[src/rtl/hazard_ctrl_if.sv]
// Hazard-detection inputs and pipeline hold/nop controls shared between the
// datapath (master) and hazard_ctrl (slave).
interface hazard_ctrl_if #(
  parameter int CNT_W = 32
);
  logic [4:0]       D_rs1_i;
  logic [4:0]       D_rs2_i;
  logic             D_use_rs1_i;
  logic             D_use_rs2_i;
  logic             DD_load_i;
  logic [4:0]       DD_dstE_i;
  logic             E_mispredict_i;
  logic             E_md_start_i;
  logic             md_done_i;
  logic             M_dmem_wait_i;

  logic             PC_stall_o;
  logic             F_stall_o;
  logic             F_bubble_o;
  logic             D_stall_o;
  logic             D_bubble_o;
  logic             E_stall_o;
  logic             E_bubble_o;
  logic             md_busy_o;
  logic             md_timeout_o;
  logic [CNT_W-1:0] stall_cnt_o;
  logic [CNT_W-1:0] flush_cnt_o;

  modport master (
    output D_rs1_i, D_rs2_i, D_use_rs1_i, D_use_rs2_i, DD_load_i, DD_dstE_i,
           E_mispredict_i, E_md_start_i, md_done_i, M_dmem_wait_i,
    input  PC_stall_o, F_stall_o, F_bubble_o, D_stall_o, D_bubble_o,
           E_stall_o, E_bubble_o, md_busy_o, md_timeout_o,
           stall_cnt_o, flush_cnt_o
  );

  modport slave (
    input  D_rs1_i, D_rs2_i, D_use_rs1_i, D_use_rs2_i, DD_load_i, DD_dstE_i,
           E_mispredict_i, E_md_start_i, md_done_i, M_dmem_wait_i,
    output PC_stall_o, F_stall_o, F_bubble_o, D_stall_o, D_bubble_o,
           E_stall_o, E_bubble_o, md_busy_o, md_timeout_o,
           stall_cnt_o, flush_cnt_o
  );
endinterface

[src/rtl/hazard_ctrl.sv]
// Pipeline hazard controller: memory-wait stall, mul/div busy with watchdog,
// mispredict flush and load-use stall. Define HAZ_PERF_CNT_EN to build the
// stall/flush performance counters; otherwise they read as zero.
module hazard_ctrl #(
  parameter int MD_TIMEOUT = 64,
  parameter int CNT_W      = 32
) (
  input  logic         clk_i,
  input  logic         rst_n,
  hazard_ctrl_if.slave hz
);

  localparam int BUSY_W = $clog2(MD_TIMEOUT + 1);

  typedef enum logic [1:0] {
    RUN     = 2'd0,
    MD_BUSY = 2'd1,
    FLUSH   = 2'd2
  } state_e;

  state_e            state_q, state_d;
  logic [BUSY_W-1:0] busy_cnt_q, busy_cnt_d;
  logic              timeout_q, timeout_d;

  logic load_use;
  logic pc_stall, f_stall, f_bubble, d_stall, d_bubble, e_stall, e_bubble;

  // A load result is not forwardable in time to a reader sitting in decode.
  always_comb begin
    load_use = hz.DD_load_i && (hz.DD_dstE_i != 5'd0) &&
               ((hz.D_use_rs1_i && (hz.D_rs1_i == hz.DD_dstE_i)) ||
                (hz.D_use_rs2_i && (hz.D_rs2_i == hz.DD_dstE_i)));
  end

  always_comb begin
    state_d    = state_q;
    busy_cnt_d = busy_cnt_q;
    timeout_d  = timeout_q;
    pc_stall   = 1'b0;
    f_stall    = 1'b0;
    f_bubble   = 1'b0;
    d_stall    = 1'b0;
    d_bubble   = 1'b0;
    e_stall    = 1'b0;
    e_bubble   = 1'b0;

    if (hz.M_dmem_wait_i) begin
      pc_stall = 1'b1;
      f_stall  = 1'b1;
      d_stall  = 1'b1;
      e_stall  = 1'b1;
    end else begin
      case (state_q)
        MD_BUSY: begin
          if (hz.md_done_i) begin
            busy_cnt_d = '0;
            if (hz.E_mispredict_i) begin
              f_bubble = 1'b1;
              d_bubble = 1'b1;
              state_d  = FLUSH;
            end else begin
              state_d  = RUN;
            end
          end else begin
            pc_stall = 1'b1;
            f_stall  = 1'b1;
            d_stall  = 1'b1;
            e_bubble = 1'b1;
            // The counter already includes the issue cycle, so it reaches
            // the limit on the MD_TIMEOUT-th cycle spent in MD_BUSY.
            if (busy_cnt_q >= BUSY_W'(MD_TIMEOUT)) begin
              timeout_d  = 1'b1;
              busy_cnt_d = '0;
              state_d    = RUN;
            end else begin
              busy_cnt_d = busy_cnt_q + BUSY_W'(1);
            end
          end
        end

        FLUSH: begin
          f_bubble = 1'b1;
          state_d  = RUN;
        end

        default: begin
          if (hz.E_md_start_i && !hz.md_done_i) begin
            pc_stall   = 1'b1;
            f_stall    = 1'b1;
            d_stall    = 1'b1;
            e_bubble   = 1'b1;
            busy_cnt_d = BUSY_W'(1);
            state_d    = MD_BUSY;
          end else if (hz.E_mispredict_i) begin
            f_bubble = 1'b1;
            d_bubble = 1'b1;
            state_d  = FLUSH;
          end else if (load_use) begin
            pc_stall = 1'b1;
            f_stall  = 1'b1;
            d_bubble = 1'b1;
          end
        end
      endcase
    end
  end

  always_ff @(posedge clk_i or negedge rst_n) begin
    if (!rst_n) begin
      state_q    <= RUN;
      busy_cnt_q <= '0;
      timeout_q  <= 1'b0;
    end else begin
      state_q    <= state_d;
      busy_cnt_q <= busy_cnt_d;
      timeout_q  <= timeout_d;
    end
  end

  // Controls are forced low while reset is held, even with live inputs.
  assign hz.PC_stall_o   = rst_n & pc_stall;
  assign hz.F_stall_o    = rst_n & f_stall;
  assign hz.F_bubble_o   = rst_n & f_bubble;
  assign hz.D_stall_o    = rst_n & d_stall;
  assign hz.D_bubble_o   = rst_n & d_bubble;
  assign hz.E_stall_o    = rst_n & e_stall;
  assign hz.E_bubble_o   = rst_n & e_bubble;
  assign hz.md_busy_o    = (state_q == MD_BUSY);
  assign hz.md_timeout_o = timeout_q;

`ifdef HAZ_PERF_CNT_EN
  logic [CNT_W-1:0] stall_cnt_q, stall_cnt_d;
  logic [CNT_W-1:0] flush_cnt_q, flush_cnt_d;

  always_comb begin
    stall_cnt_d = stall_cnt_q + CNT_W'(pc_stall);
    flush_cnt_d = flush_cnt_q + CNT_W'((state_d == FLUSH) && (state_q != FLUSH));
  end

  always_ff @(posedge clk_i or negedge rst_n) begin
    if (!rst_n) begin
      stall_cnt_q <= '0;
      flush_cnt_q <= '0;
    end else begin
      stall_cnt_q <= stall_cnt_d;
      flush_cnt_q <= flush_cnt_d;
    end
  end

  assign hz.stall_cnt_o = stall_cnt_q;
  assign hz.flush_cnt_o = flush_cnt_q;
`else
  assign hz.stall_cnt_o = '0;
  assign hz.flush_cnt_o = '0;
`endif

endmodule

[src/flat_wrapper.sv]
// flat-port wrapper written by rule: the top's interface ports become plain ports
module hazard_ctrl_flat 
#(
  parameter int MD_TIMEOUT = 64,
  parameter int CNT_W      = 32
)
  (clk_i, rst_n, hz_D_rs1_i, hz_D_rs2_i, hz_D_use_rs1_i, hz_D_use_rs2_i, hz_DD_load_i, hz_DD_dstE_i, hz_E_mispredict_i, hz_E_md_start_i, hz_md_done_i, hz_M_dmem_wait_i, hz_PC_stall_o, hz_F_stall_o, hz_F_bubble_o, hz_D_stall_o, hz_D_bubble_o, hz_E_stall_o, hz_E_bubble_o, hz_md_busy_o, hz_md_timeout_o, hz_stall_cnt_o, hz_flush_cnt_o);
  hazard_ctrl_if #(.CNT_W(CNT_W)) hz_i ();
  input  logic clk_i;
  input  logic rst_n;
  input wire logic [$bits(hz_i.D_rs1_i)-1:0] hz_D_rs1_i;
  input wire logic [$bits(hz_i.D_rs2_i)-1:0] hz_D_rs2_i;
  input wire logic [$bits(hz_i.D_use_rs1_i)-1:0] hz_D_use_rs1_i;
  input wire logic [$bits(hz_i.D_use_rs2_i)-1:0] hz_D_use_rs2_i;
  input wire logic [$bits(hz_i.DD_load_i)-1:0] hz_DD_load_i;
  input wire logic [$bits(hz_i.DD_dstE_i)-1:0] hz_DD_dstE_i;
  input wire logic [$bits(hz_i.E_mispredict_i)-1:0] hz_E_mispredict_i;
  input wire logic [$bits(hz_i.E_md_start_i)-1:0] hz_E_md_start_i;
  input wire logic [$bits(hz_i.md_done_i)-1:0] hz_md_done_i;
  input wire logic [$bits(hz_i.M_dmem_wait_i)-1:0] hz_M_dmem_wait_i;
  output wire logic [$bits(hz_i.PC_stall_o)-1:0] hz_PC_stall_o;
  output wire logic [$bits(hz_i.F_stall_o)-1:0] hz_F_stall_o;
  output wire logic [$bits(hz_i.F_bubble_o)-1:0] hz_F_bubble_o;
  output wire logic [$bits(hz_i.D_stall_o)-1:0] hz_D_stall_o;
  output wire logic [$bits(hz_i.D_bubble_o)-1:0] hz_D_bubble_o;
  output wire logic [$bits(hz_i.E_stall_o)-1:0] hz_E_stall_o;
  output wire logic [$bits(hz_i.E_bubble_o)-1:0] hz_E_bubble_o;
  output wire logic [$bits(hz_i.md_busy_o)-1:0] hz_md_busy_o;
  output wire logic [$bits(hz_i.md_timeout_o)-1:0] hz_md_timeout_o;
  output wire logic [$bits(hz_i.stall_cnt_o)-1:0] hz_stall_cnt_o;
  output wire logic [$bits(hz_i.flush_cnt_o)-1:0] hz_flush_cnt_o;
  assign hz_i.D_rs1_i = hz_D_rs1_i;
  assign hz_i.D_rs2_i = hz_D_rs2_i;
  assign hz_i.D_use_rs1_i = hz_D_use_rs1_i;
  assign hz_i.D_use_rs2_i = hz_D_use_rs2_i;
  assign hz_i.DD_load_i = hz_DD_load_i;
  assign hz_i.DD_dstE_i = hz_DD_dstE_i;
  assign hz_i.E_mispredict_i = hz_E_mispredict_i;
  assign hz_i.E_md_start_i = hz_E_md_start_i;
  assign hz_i.md_done_i = hz_md_done_i;
  assign hz_i.M_dmem_wait_i = hz_M_dmem_wait_i;
  assign hz_PC_stall_o = hz_i.PC_stall_o;
  assign hz_F_stall_o = hz_i.F_stall_o;
  assign hz_F_bubble_o = hz_i.F_bubble_o;
  assign hz_D_stall_o = hz_i.D_stall_o;
  assign hz_D_bubble_o = hz_i.D_bubble_o;
  assign hz_E_stall_o = hz_i.E_stall_o;
  assign hz_E_bubble_o = hz_i.E_bubble_o;
  assign hz_md_busy_o = hz_i.md_busy_o;
  assign hz_md_timeout_o = hz_i.md_timeout_o;
  assign hz_stall_cnt_o = hz_i.stall_cnt_o;
  assign hz_flush_cnt_o = hz_i.flush_cnt_o;
  hazard_ctrl #(.MD_TIMEOUT(MD_TIMEOUT), .CNT_W(CNT_W)) u_core (.clk_i(clk_i), .rst_n(rst_n), .hz(hz_i));
endmodule
[config.mk]
export PLATFORM = asap7
export DESIGN_NAME = hazard_ctrl_flat
export DESIGN_NICKNAME = d
export VERILOG_FILES = /design/src/rtl/hazard_ctrl_if.sv /design/src/rtl/hazard_ctrl.sv /design/src/flat_wrapper.sv
export SDC_FILE = /design/constraint.sdc
export NUM_CORES = 1
export LEC_CHECK = 0
export BUFFER_PORTS_ARGS = -buffer_cell BUFx4_ASAP7_75t_R
export CAP_MARGIN = 20
export CORE_UTILIZATION = 39
export CORNER = BC
export DETAILED_ROUTE_END_ITERATION = 8
export MAX_ROUTING_LAYER = M5
export PLACE_DENSITY = 0.8
export RECOVER_POWER = 50
export SKIP_CTS_REPAIR_TIMING = 1
export SLEW_MARGIN = 40
export SYNTH_ARGS = -nofsm -noshare
export SYNTH_HDL_FRONTEND = slang
export SYNTH_SLANG_ARGS = --single-unit
[constraint.sdc]
# times in ps, capacitances in fF
create_clock -name clk_i -period 180 [get_ports clk_i]
set_input_delay 36 -clock clk_i [delete_from_list [all_inputs] [get_ports clk_i]]
set_output_delay 36 -clock clk_i [all_outputs]
set_load 5 [all_outputs]
# After elaboration in Yosys (flattened, before gate mapping)
# Index checks and enable logic that the tools add are counted.
# totals
elab_cells,62
in_bits,24
reg_bits,10
# classes
n_bitwise,9
addsub,1
n_lt_le_gt_ge,1
n_reduce_logical,13
mux,30
eq_ne,5
# op_table
operator,count
2-to-1 mux 7 bit,3
2-to-1 mux 1 bit,16
case mux 7 bit (2 select lines),1
== test 5 bit,2
2-to-1 mux 2 bit,5
case mux 1 bit (2 select lines),4
"adder 7 x 1 -> 7 bit, second input constant",1
">= comparator 7 bit, second input constant",1
AND 1 bit,6
AND reduction 3 bit,2
logical AND 1 bit,5
nonzero test 5 bit,1
case mux 2 bit (2 select lines),1
AND reduction 4 bit,1
nonzero test 4 bit,1
"!= test 3 x 2 -> 1 bit, second input constant",1
inverter 1 bit,3
"== test 2 x 1 -> 1 bit, second input constant",1
"== test 2 bit, second input constant",1
nonzero test 2 bit,1
zero test 1 bit,1
logical OR 1 bit,1

# Longest topological paths before layout
# Gate-level depths: netlist of run 1.
# logic_depth
depth_word,10
ltp_mapped,7

# Worst setup path after synthesis of run 1
# No wires, ideal clock.
# synth_timing
path_type,reg-to-output
startpoint,reg u_core.state_q[0]
endpoint,out hz_PC_stall_o
setup_slack_ps,-33.2
t_arrival_ps,177.2
path_stages_with_launch,8
path_cell_list,DFFASRHQNx1 BUFx6f INVx4 MAJx2 AND2x2 OA21x2 AO21x1 BUFx2
# synth_between
elab_chain_cells,4
elab_cells_between_ends,5
classes_between,eq/ne: 2; mux: 2; bitwise: 1
# synth_lines
item,line,text
from (decl),hazard_ctrl.sv:21,"state_e state_q, state_d;"
from (signal assigned),hazard_ctrl.sv:114,state_q <= state_d;
== test 2 bit / == test 2 x 1 -> 1 bit (equally long branches),n/a,
case mux 1 bit (2 select lines) (*),n/a,
2-to-1 mux 1 bit (*),n/a,
AND 1 bit (*),n/a,
to (decl),flat_wrapper.sv:21,output wire logic [$bits(hz_i.PC_stall_o)-1:0] hz_PC_stall_o;
# Every way passes the cells marked *; elsewhere a longest branch is shown, timed or not.

# Final worst setup path of run 1
# layout_timing
startpoint,reg u_core.state_q[0]
endpoint,out hz_D_bubble_o
# layout_between
elab_chain_cells,4
elab_cells_between_ends,5
classes_between,eq/ne: 2; mux: 2; bitwise: 1
# layout_lines
item,line,text
== test 2 bit / == test 2 x 1 -> 1 bit (equally long branches),hazard_ctrl.sv:53,case (state_q)
case mux 1 bit (2 select lines) (*),hazard_ctrl.sv:53,
2-to-1 mux 1 bit (*),hazard_ctrl.sv:47,if (hz.M_dmem_wait_i) begin
AND 1 bit (*),hazard_ctrl.sv:125,assign hz.D_bubble_o = rst_n & d_bubble;
to (decl),flat_wrapper.sv:25,output wire logic [$bits(hz_i.D_bubble_o)-1:0] hz_D_bubble_o;
# Marks and branches as above.

==> summary.txt, run 1 <==
Num CTS Buffers: 3
Slew Viols, Final: 0
Run status: complete, but fails checks
Chip Height: 8.79 um
WP data required: 144 ps
Core Util, Final: 53.3%
Synth cell types: 35
Average routed wire per standard cell: 1.29 um
GRT overflow: 0
Placed cell area: 22.5 sq um
Die ar.: 77.3 sq um
Setup violations, final: 7
DP Wirelength: 322 um
Crit-path max FO: 3
Largest net degree at the start of global routing: 13
Top cell type's share of synthesized area: 26.3%
GRT Total Usage: 7.45%
Seq pwr share: 25.2%
Share of cells above drive strength 1: 42.8%
Failing checks: setup timing
Wire length on M3: 160 um
RSZ-0062 raised after global routing: yes
VDD IR max: 4.68 mV
Area grow syn2layout: 29.7%
FF+latch count, synth: 10
Clock group share of total power: 12.1%
Internal power: 0.000361 W
Avg Vias per Cell: 4.91
Post-route minimum period: 222 ps
Final Non-Filler Cells: 277
DR pass1 iterations: 2
Post-route cell area: 23.3 sq um
Max_slew headroom: 87.8%
Max Root-Sink Buffers: 2
Setup crit end kind: primary output
Detailed-route via count: 1359
Gate Count Post-Synth: 167
Synth top area cells: BUFx2 (26%), DFFASRHQNx1 (21%), XNOR2x2 (8.9%)
Die Wd: 8.79 um
Mean Syn Cell Area: 0.108 sq um
Post-Synthesis Cell Area: 18.0 sq um
# IOs: 97
Final Hold Viols: 0
GPL Wtd Cong: 0.517
P per Cell Area: 26800 mW/mm^2
Clock sinks: 10
Root Driver: BUFx2
IO Port Bufs: 32
Iteration-0 DRC Markers: 25
Period utilisation layout: 123%
Total wire length: 357 um
Max cap viols: 0
TritonCTS clock tree: done
Cell row count: 24
Worst hold slack: 5.13 ps
Initial Util: 41.1%
Worst-Skew Late Latency: 29 ps
Synth warnings: 1
WP data arrival: 186 ps
Critical Path Start Type: flip-flop
Class of the worst hold path: primary input to asynchronous set/reset pin
Vias in the first global route: 1410
Placed cell count: 272
Switching Fraction: 42.3%
Logic pwr share: 62.7%
M4 routed WL: 39 um
Final ANT Viol Nets: 0
Drt drc: 0
Leakage: 13.5 nW
# diodes: 0
H-tree level count: 1
R2R setup slack: 6 ps
TNS Setup: -204 ps
Clock Skew: 2.00 ps
Worst Slack Setup Final: -41.8 ps
Final #Nets: 254
First-pass GRT wire length: 578 um
Part of the Yosys area used for sequential elements: 21.1%
Psw: 0.000264 W
Synth area leader: BUFx2
Clk slew on worst S/H paths: 15 ps
CP Class: flip-flop to primary output
Worst Tran Pin Value: 39.2 ps
Core region area: 43.7 sq um
Wire length on M2: 119 um
Fmax: 4.51 GHz
==> path summary, 6_finish.rpt <==
check | depth (start not counted) | endpoint | start
min in group clk_i | 1 | u_core.hz.md_timeout_o$_DFFE_PN0P_ | u_core.hz.md_timeout_o$_DFFE_PN0P_
min | 1 | u_core.busy_cnt_q[3]$_DFFE_PN0P_ | rst_n
min reg2reg | 1 | u_core.hz.md_timeout_o$_DFFE_PN0P_ | u_core.hz.md_timeout_o$_DFFE_PN0P_
max | 6 | hz_D_bubble_o | u_core.state_q[0]$_DFFE_PN0P_
max reg2reg | 5 | u_core.busy_cnt_q[5]$_DFFE_PN0P_ | u_core.state_q[0]$_DFFE_PN0P_
max in group asynchronous | 2 | u_core.state_q[0]$_DFFE_PN0P_ | rst_n
==> per-stage QoR <==
stage	power, W	worst slack (ps)
3_5_place_dp	0.000537	-28.8
5_1_grt	0.000648	-46.4
4_1_cts	0.000613	-48.7
6_report	0.000625	-41.8
3_3_place_gp	0.000535	-27.8
2_1_floorplan	0.000466	-22.0
==> synthesized netlist by cell type (all sizes together) <==
| library cell | number |
|---|---|
| AND2 | 10 |
| AND3 | 5 |
| AND4 | 3 |
| AO21 | 5 |
| AO22 | 1 |
| AO32 | 1 |
| AOI21 | 2 |
| AOI211 | 1 |
| BUF | 67 |
| DFFASRHQN | 10 |
| INV | 12 |
| MAJ | 2 |
| NAND2 | 6 |
| NOR2 | 1 |
| OA21 | 6 |
| OA211 | 1 |
| OA22 | 1 |
| OAI21 | 4 |
| OAI22 | 2 |
| OR2 | 3 |
| OR3 | 5 |
| OR4 | 5 |
| OR5 | 2 |
| TIEHI | 1 |
| TIELO | 1 |
| XNOR2 | 10 |
==> worst max-delay path, cell delays in order (launching register included) <==
cell and delay [ps]:
DFFASRHQNx1 55, BUFx3 21, NAND2x1 9, OA211x2 22, AND3x1 18, OA21x2 17
BUFx6f 13
==> cell usage in the layout (no fill, tap or decap), types with 4 or more instances in the layout <==
master,instances
AND2x2,8
AND3x1,5
AO21x1,4
BUFx3,21
BUFx4,26
BUFx6f,6
DFFASRHQNx1,10
INVx1,9
NAND2x1,6
OA21x2,6
OAI21x1,4
OR3x1,4
TIEHIx1,10
TIELOx1,64
XNOR2x2,10
==> power groups by stage <==
stage                     sequential (W)  combinational (W)  clock [W]
after floorplan                 0.000161           0.000306          0
after global placement          0.000159           0.000376          0
after detailed placement        0.000159           0.000378          0
after CTS                       0.000158           0.000378  0.0000765
after global routing            0.000160           0.000408  0.0000790
final                           0.000158           0.000392  0.0000758
==> layout make-up <==
class | count | area (sq um)
fill | 276 | 20.4
sequential | 10 | 3.79
tap | 48 | 1.40
timing repair buffer | 53 | 5.37
inverter | 12 | 0.598
multi-input combinational | 76 | 8.54
tie | 74 | 3.24
clock buffer | 4 | 0.394
==> registers in the layout, indices dropped and copies added, names as in the netlist <==
register,count
u_core.busy_cnt_q,7
u_core.hz.md_timeout_o,1
u_core.state_q,2
==> metal layers <==
metal	share of wire [%]	track usage (%)	vias to the layer above
M6	0	-	0
M4	11	2.79	60
M3	45	10.7	120
M2	33	11.2	644
M7	0	-	-
M1	-	-	535
M5	11	3.54	0
==> cells by family (layout without fill, tap and decap cells) <==
| family | count (synthesis) | after routing | share of synthesized area, % |
|---|---|---|---|
| xor+xnor | 10 | 10 | 8.91 |
| buf+inv | 79 | 69 | 31.4 |
| simple gates | 40 | 40 | 21.6 |
| compound gates | 24 | 24 | 15.2 |
| flops | 10 | 10 | 21.1 |
| other cells | 2 | 74 | 0.486 |
| fa+ha+maj | 2 | 2 | 1.46 |
Power figures use the tool's default switching activity.
==> run 2, diff against run 1 <==
--- a/config.mk
+++ b/config.mk
@@ -13,6 +13,7 @@
 export MAX_ROUTING_LAYER = M5
 export PLACE_DENSITY = 0.8
 export RECOVER_POWER = 50
+export SETUP_SLACK_MARGIN = 20.0
 export SKIP_CTS_REPAIR_TIMING = 1
 export SLEW_MARGIN = 40
 export SYNTH_ARGS = -nofsm -noshare
==> summary.txt, run 2 (synthesized netlist as in run 1, its figures left out) <==
Run status: complete, but fails checks
Failing checks: setup timing
GRT Total Usage: 7.70% (+0.25 points)
Clock Skew: 1.32 ps (-0.683 ps)
CP Class: flip-flop to primary output
Seq pwr share: 25.7% (+0.5 points)
Commonest non-fill, non-tap cells in the layout: TIELOx1 (64), BUFx4 (25), BUFx3 (22)
Die ar.: 77.3 sq um (unchanged)
Slew Viols, Final: 0 (unchanged)
WP data required: 144 ps (about the same)
Worst Tran Pin Value: 45.9 ps (+6.77 ps)
Largest register FFs: 7 (unchanged)
Detailed-route via count: 1385 (+1.9%)
DP Wirelength: 343 um (+6.6%)
Pwr Total: 0.000623 W (-0.33%)
Clk slew on worst S/H paths: 13 ps (-2 ps)
Max_slew headroom: 85.6% (-2.1 points)
Vias in the first global route: 1440 (+2.1%)
Share of cells above drive strength 1: 43.9% (+1.1 points)
Chip Height: 8.79 um (unchanged)
Period utilisation layout: 124% (+0.42 points)
CP Launch Point: u_core.state_q[0]$_DFFE_PN0P_
Initial Util: 41.1% (unchanged)
Cell row count: 24 (unchanged)
Internal power: 0.000352 W (-2.5%)
Largest net degree at the start of global routing: 17 (+4)
Final ANT Viol Nets: 0 (unchanged)
IO Port Bufs: 32 (unchanged)
Commonest non-fill, non-tap cell in the layout: TIELOx1
Max cap viols: 0 (unchanged)
TritonCTS clock tree: done
FF-to-FF Start: u_core.state_q[0]$_DFFE_PN0P_
Clock sinks: 10 (unchanged)
Core region area: 43.7 sq um (unchanged)
Setup crit end kind: primary output
Total wire length: 383 um (+7.3%)
WP data arrival: 187 ps (about the same)
Psw: 0.000272 W (+2.6%)
VDD IR max: 4.76 mV (+1.6%)
Num CTS Buffers: 3 (unchanged)
Critical Path Start Type: flip-flop
Crit-path max FO: 4 (+1)
Core Util, Final: 53.5% (+0.17 points)
DR pass1 iterations: 3 (+1)
Worst Slack Setup Final: -42.6 ps (-0.764 ps)
Switching Fraction: 43.6% (+1.3 points)
H-tree level count: 1 (unchanged)
Storage cell area: 3.79 sq um (unchanged)
Max Root-Sink Buffers: 2 (unchanged)
Final Hold Viols: 0 (unchanged)
Avg Vias per Cell: 4.98 (+1.5%)
Final #Nets: 256 (+0.79%)
# diodes: 0 (unchanged)
Class of the worst hold path: primary input to asynchronous set/reset pin
Iteration-0 DRC Markers: 19 (-24%)
GPL Wtd Cong: 0.507 (-2.0%)
Die Wd: 8.79 um (unchanged)
Placed cell count: 271 (-0.37%)
Reg with most FFs: u_core.busy_cnt_q
Post-route minimum period: 223 ps (+0.764 ps)
Setup violations, final: 13 (+6)
Leakage: 13.7 nW (+0.93%)
Worst-Skew Late Latency: 28 ps (about the same)
Clock group share of total power: 7.9% (-4.2 points)
Fmax: 4.49 GHz (-0.34%)
GRT overflow: 0 (unchanged)
RSZ-0062 raised after global routing: yes
Worst hold slack: 10.6 ps (+5.50 ps)
Average routed wire per standard cell: 1.38 um (+6.9%)
Area used by multi-input combinational logic: 8.60 sq um (+0.68%)
First-pass GRT wire length: 585 um (+1.2%)
FILL cells: 273 (-1.1%)
Final Non-Filler Cells: 278 (+0.36%)
P per Cell Area: 26600 mW/mm^2 (-0.64%)
Drt drc: 0 (unchanged)
Root Driver: BUFx2
Area grow syn2layout: 30.1%
Logic pwr share: 66.4% (+3.7 points)
# IOs: 97 (unchanged)
==> run 2: changes by cell type in the layout (fill, tap and decap cells not counted), sizes merged <==
cell  before  now
BUF       57   58
==> run 2: path summary, 6_finish.rpt <==
kind	end	slack, ps	cells past startpoint
max	hz_PC_stall_o	-43	6
min	u_core.busy_cnt_q[3]$_DFFE_PN0P_	11	1
max reg2reg	u_core.busy_cnt_q[6]$_DFFE_PN0P_	-10	7
min reg2reg	u_core.hz.md_timeout_o$_DFFE_PN0P_	37	1
max in group asynchronous	u_core.state_q[1]$_DFFE_PN0P_	160	1
min in group clk_i	u_core.hz.md_timeout_o$_DFFE_PN0P_	37	1
==> run 2: critical path, cell delays in order, from the launching register on <==
cell and delay (ps):
DFFASRHQNx1 57, INVx4 11, MAJx2 22, AND2x4 14, OA21x2 17, AO21x2 21
BUFx6f 15
==> run 2: final cells by class <==
| cell class | instances | share of cell area [%] |
|---|---|---|
| multi-input combinational | 76 | 36.8 |
| timing repair buffer | 55 | 23.7 |
| sequential | 10 | 16.2 |
| tie | 74 | 13.8 |
| tap | 48 | 5.98 |
| inverter | 12 | 2.62 |
| clock buffer | 3 | 0.935 |
==> run 2: power groups by stage <==
stage	sequential [W]	combinational (W)	clock [W]
2_1_floorplan	0.000161	0.000306	0
3_3_place_gp	0.000160	0.000380	0
3_5_place_dp	0.000161	0.000383	0
4_1_cts	0.000159	0.000384	0.0000501
5_1_grt	0.000164	0.000429	0.0000523
6_report	0.000160	0.000414	0.0000489
==> run 2: through the flow <==
| stage | TNS [ps] | cell area (sq um) | worst slack (ps) |
|---|---|---|---|
| after floorplan | -26.4 | 21.2 | -22.0 |
| after global placement | -81.5 | 22.4 | -27.7 |
| after detailed placement | -90.0 | 22.4 | -30.3 |
| after CTS | -235 | 22.7 | -46.5 |
| after global routing | -314 | 23.4 | -48.4 |
| final | -238 | 23.4 | -42.6 |
==> run 2: per-layer routing <==
metal / up-vias / GRT usage, % / wire length [um]
M1: 538 / - / -
M2: 667 / 10.7 / 123
M3: 120 / 11.5 / 177
M4: 60 / 2.84 / 39
M5: 0 / 4.10 / 43
M6: 0 / - / 0
M7: - / - / 0
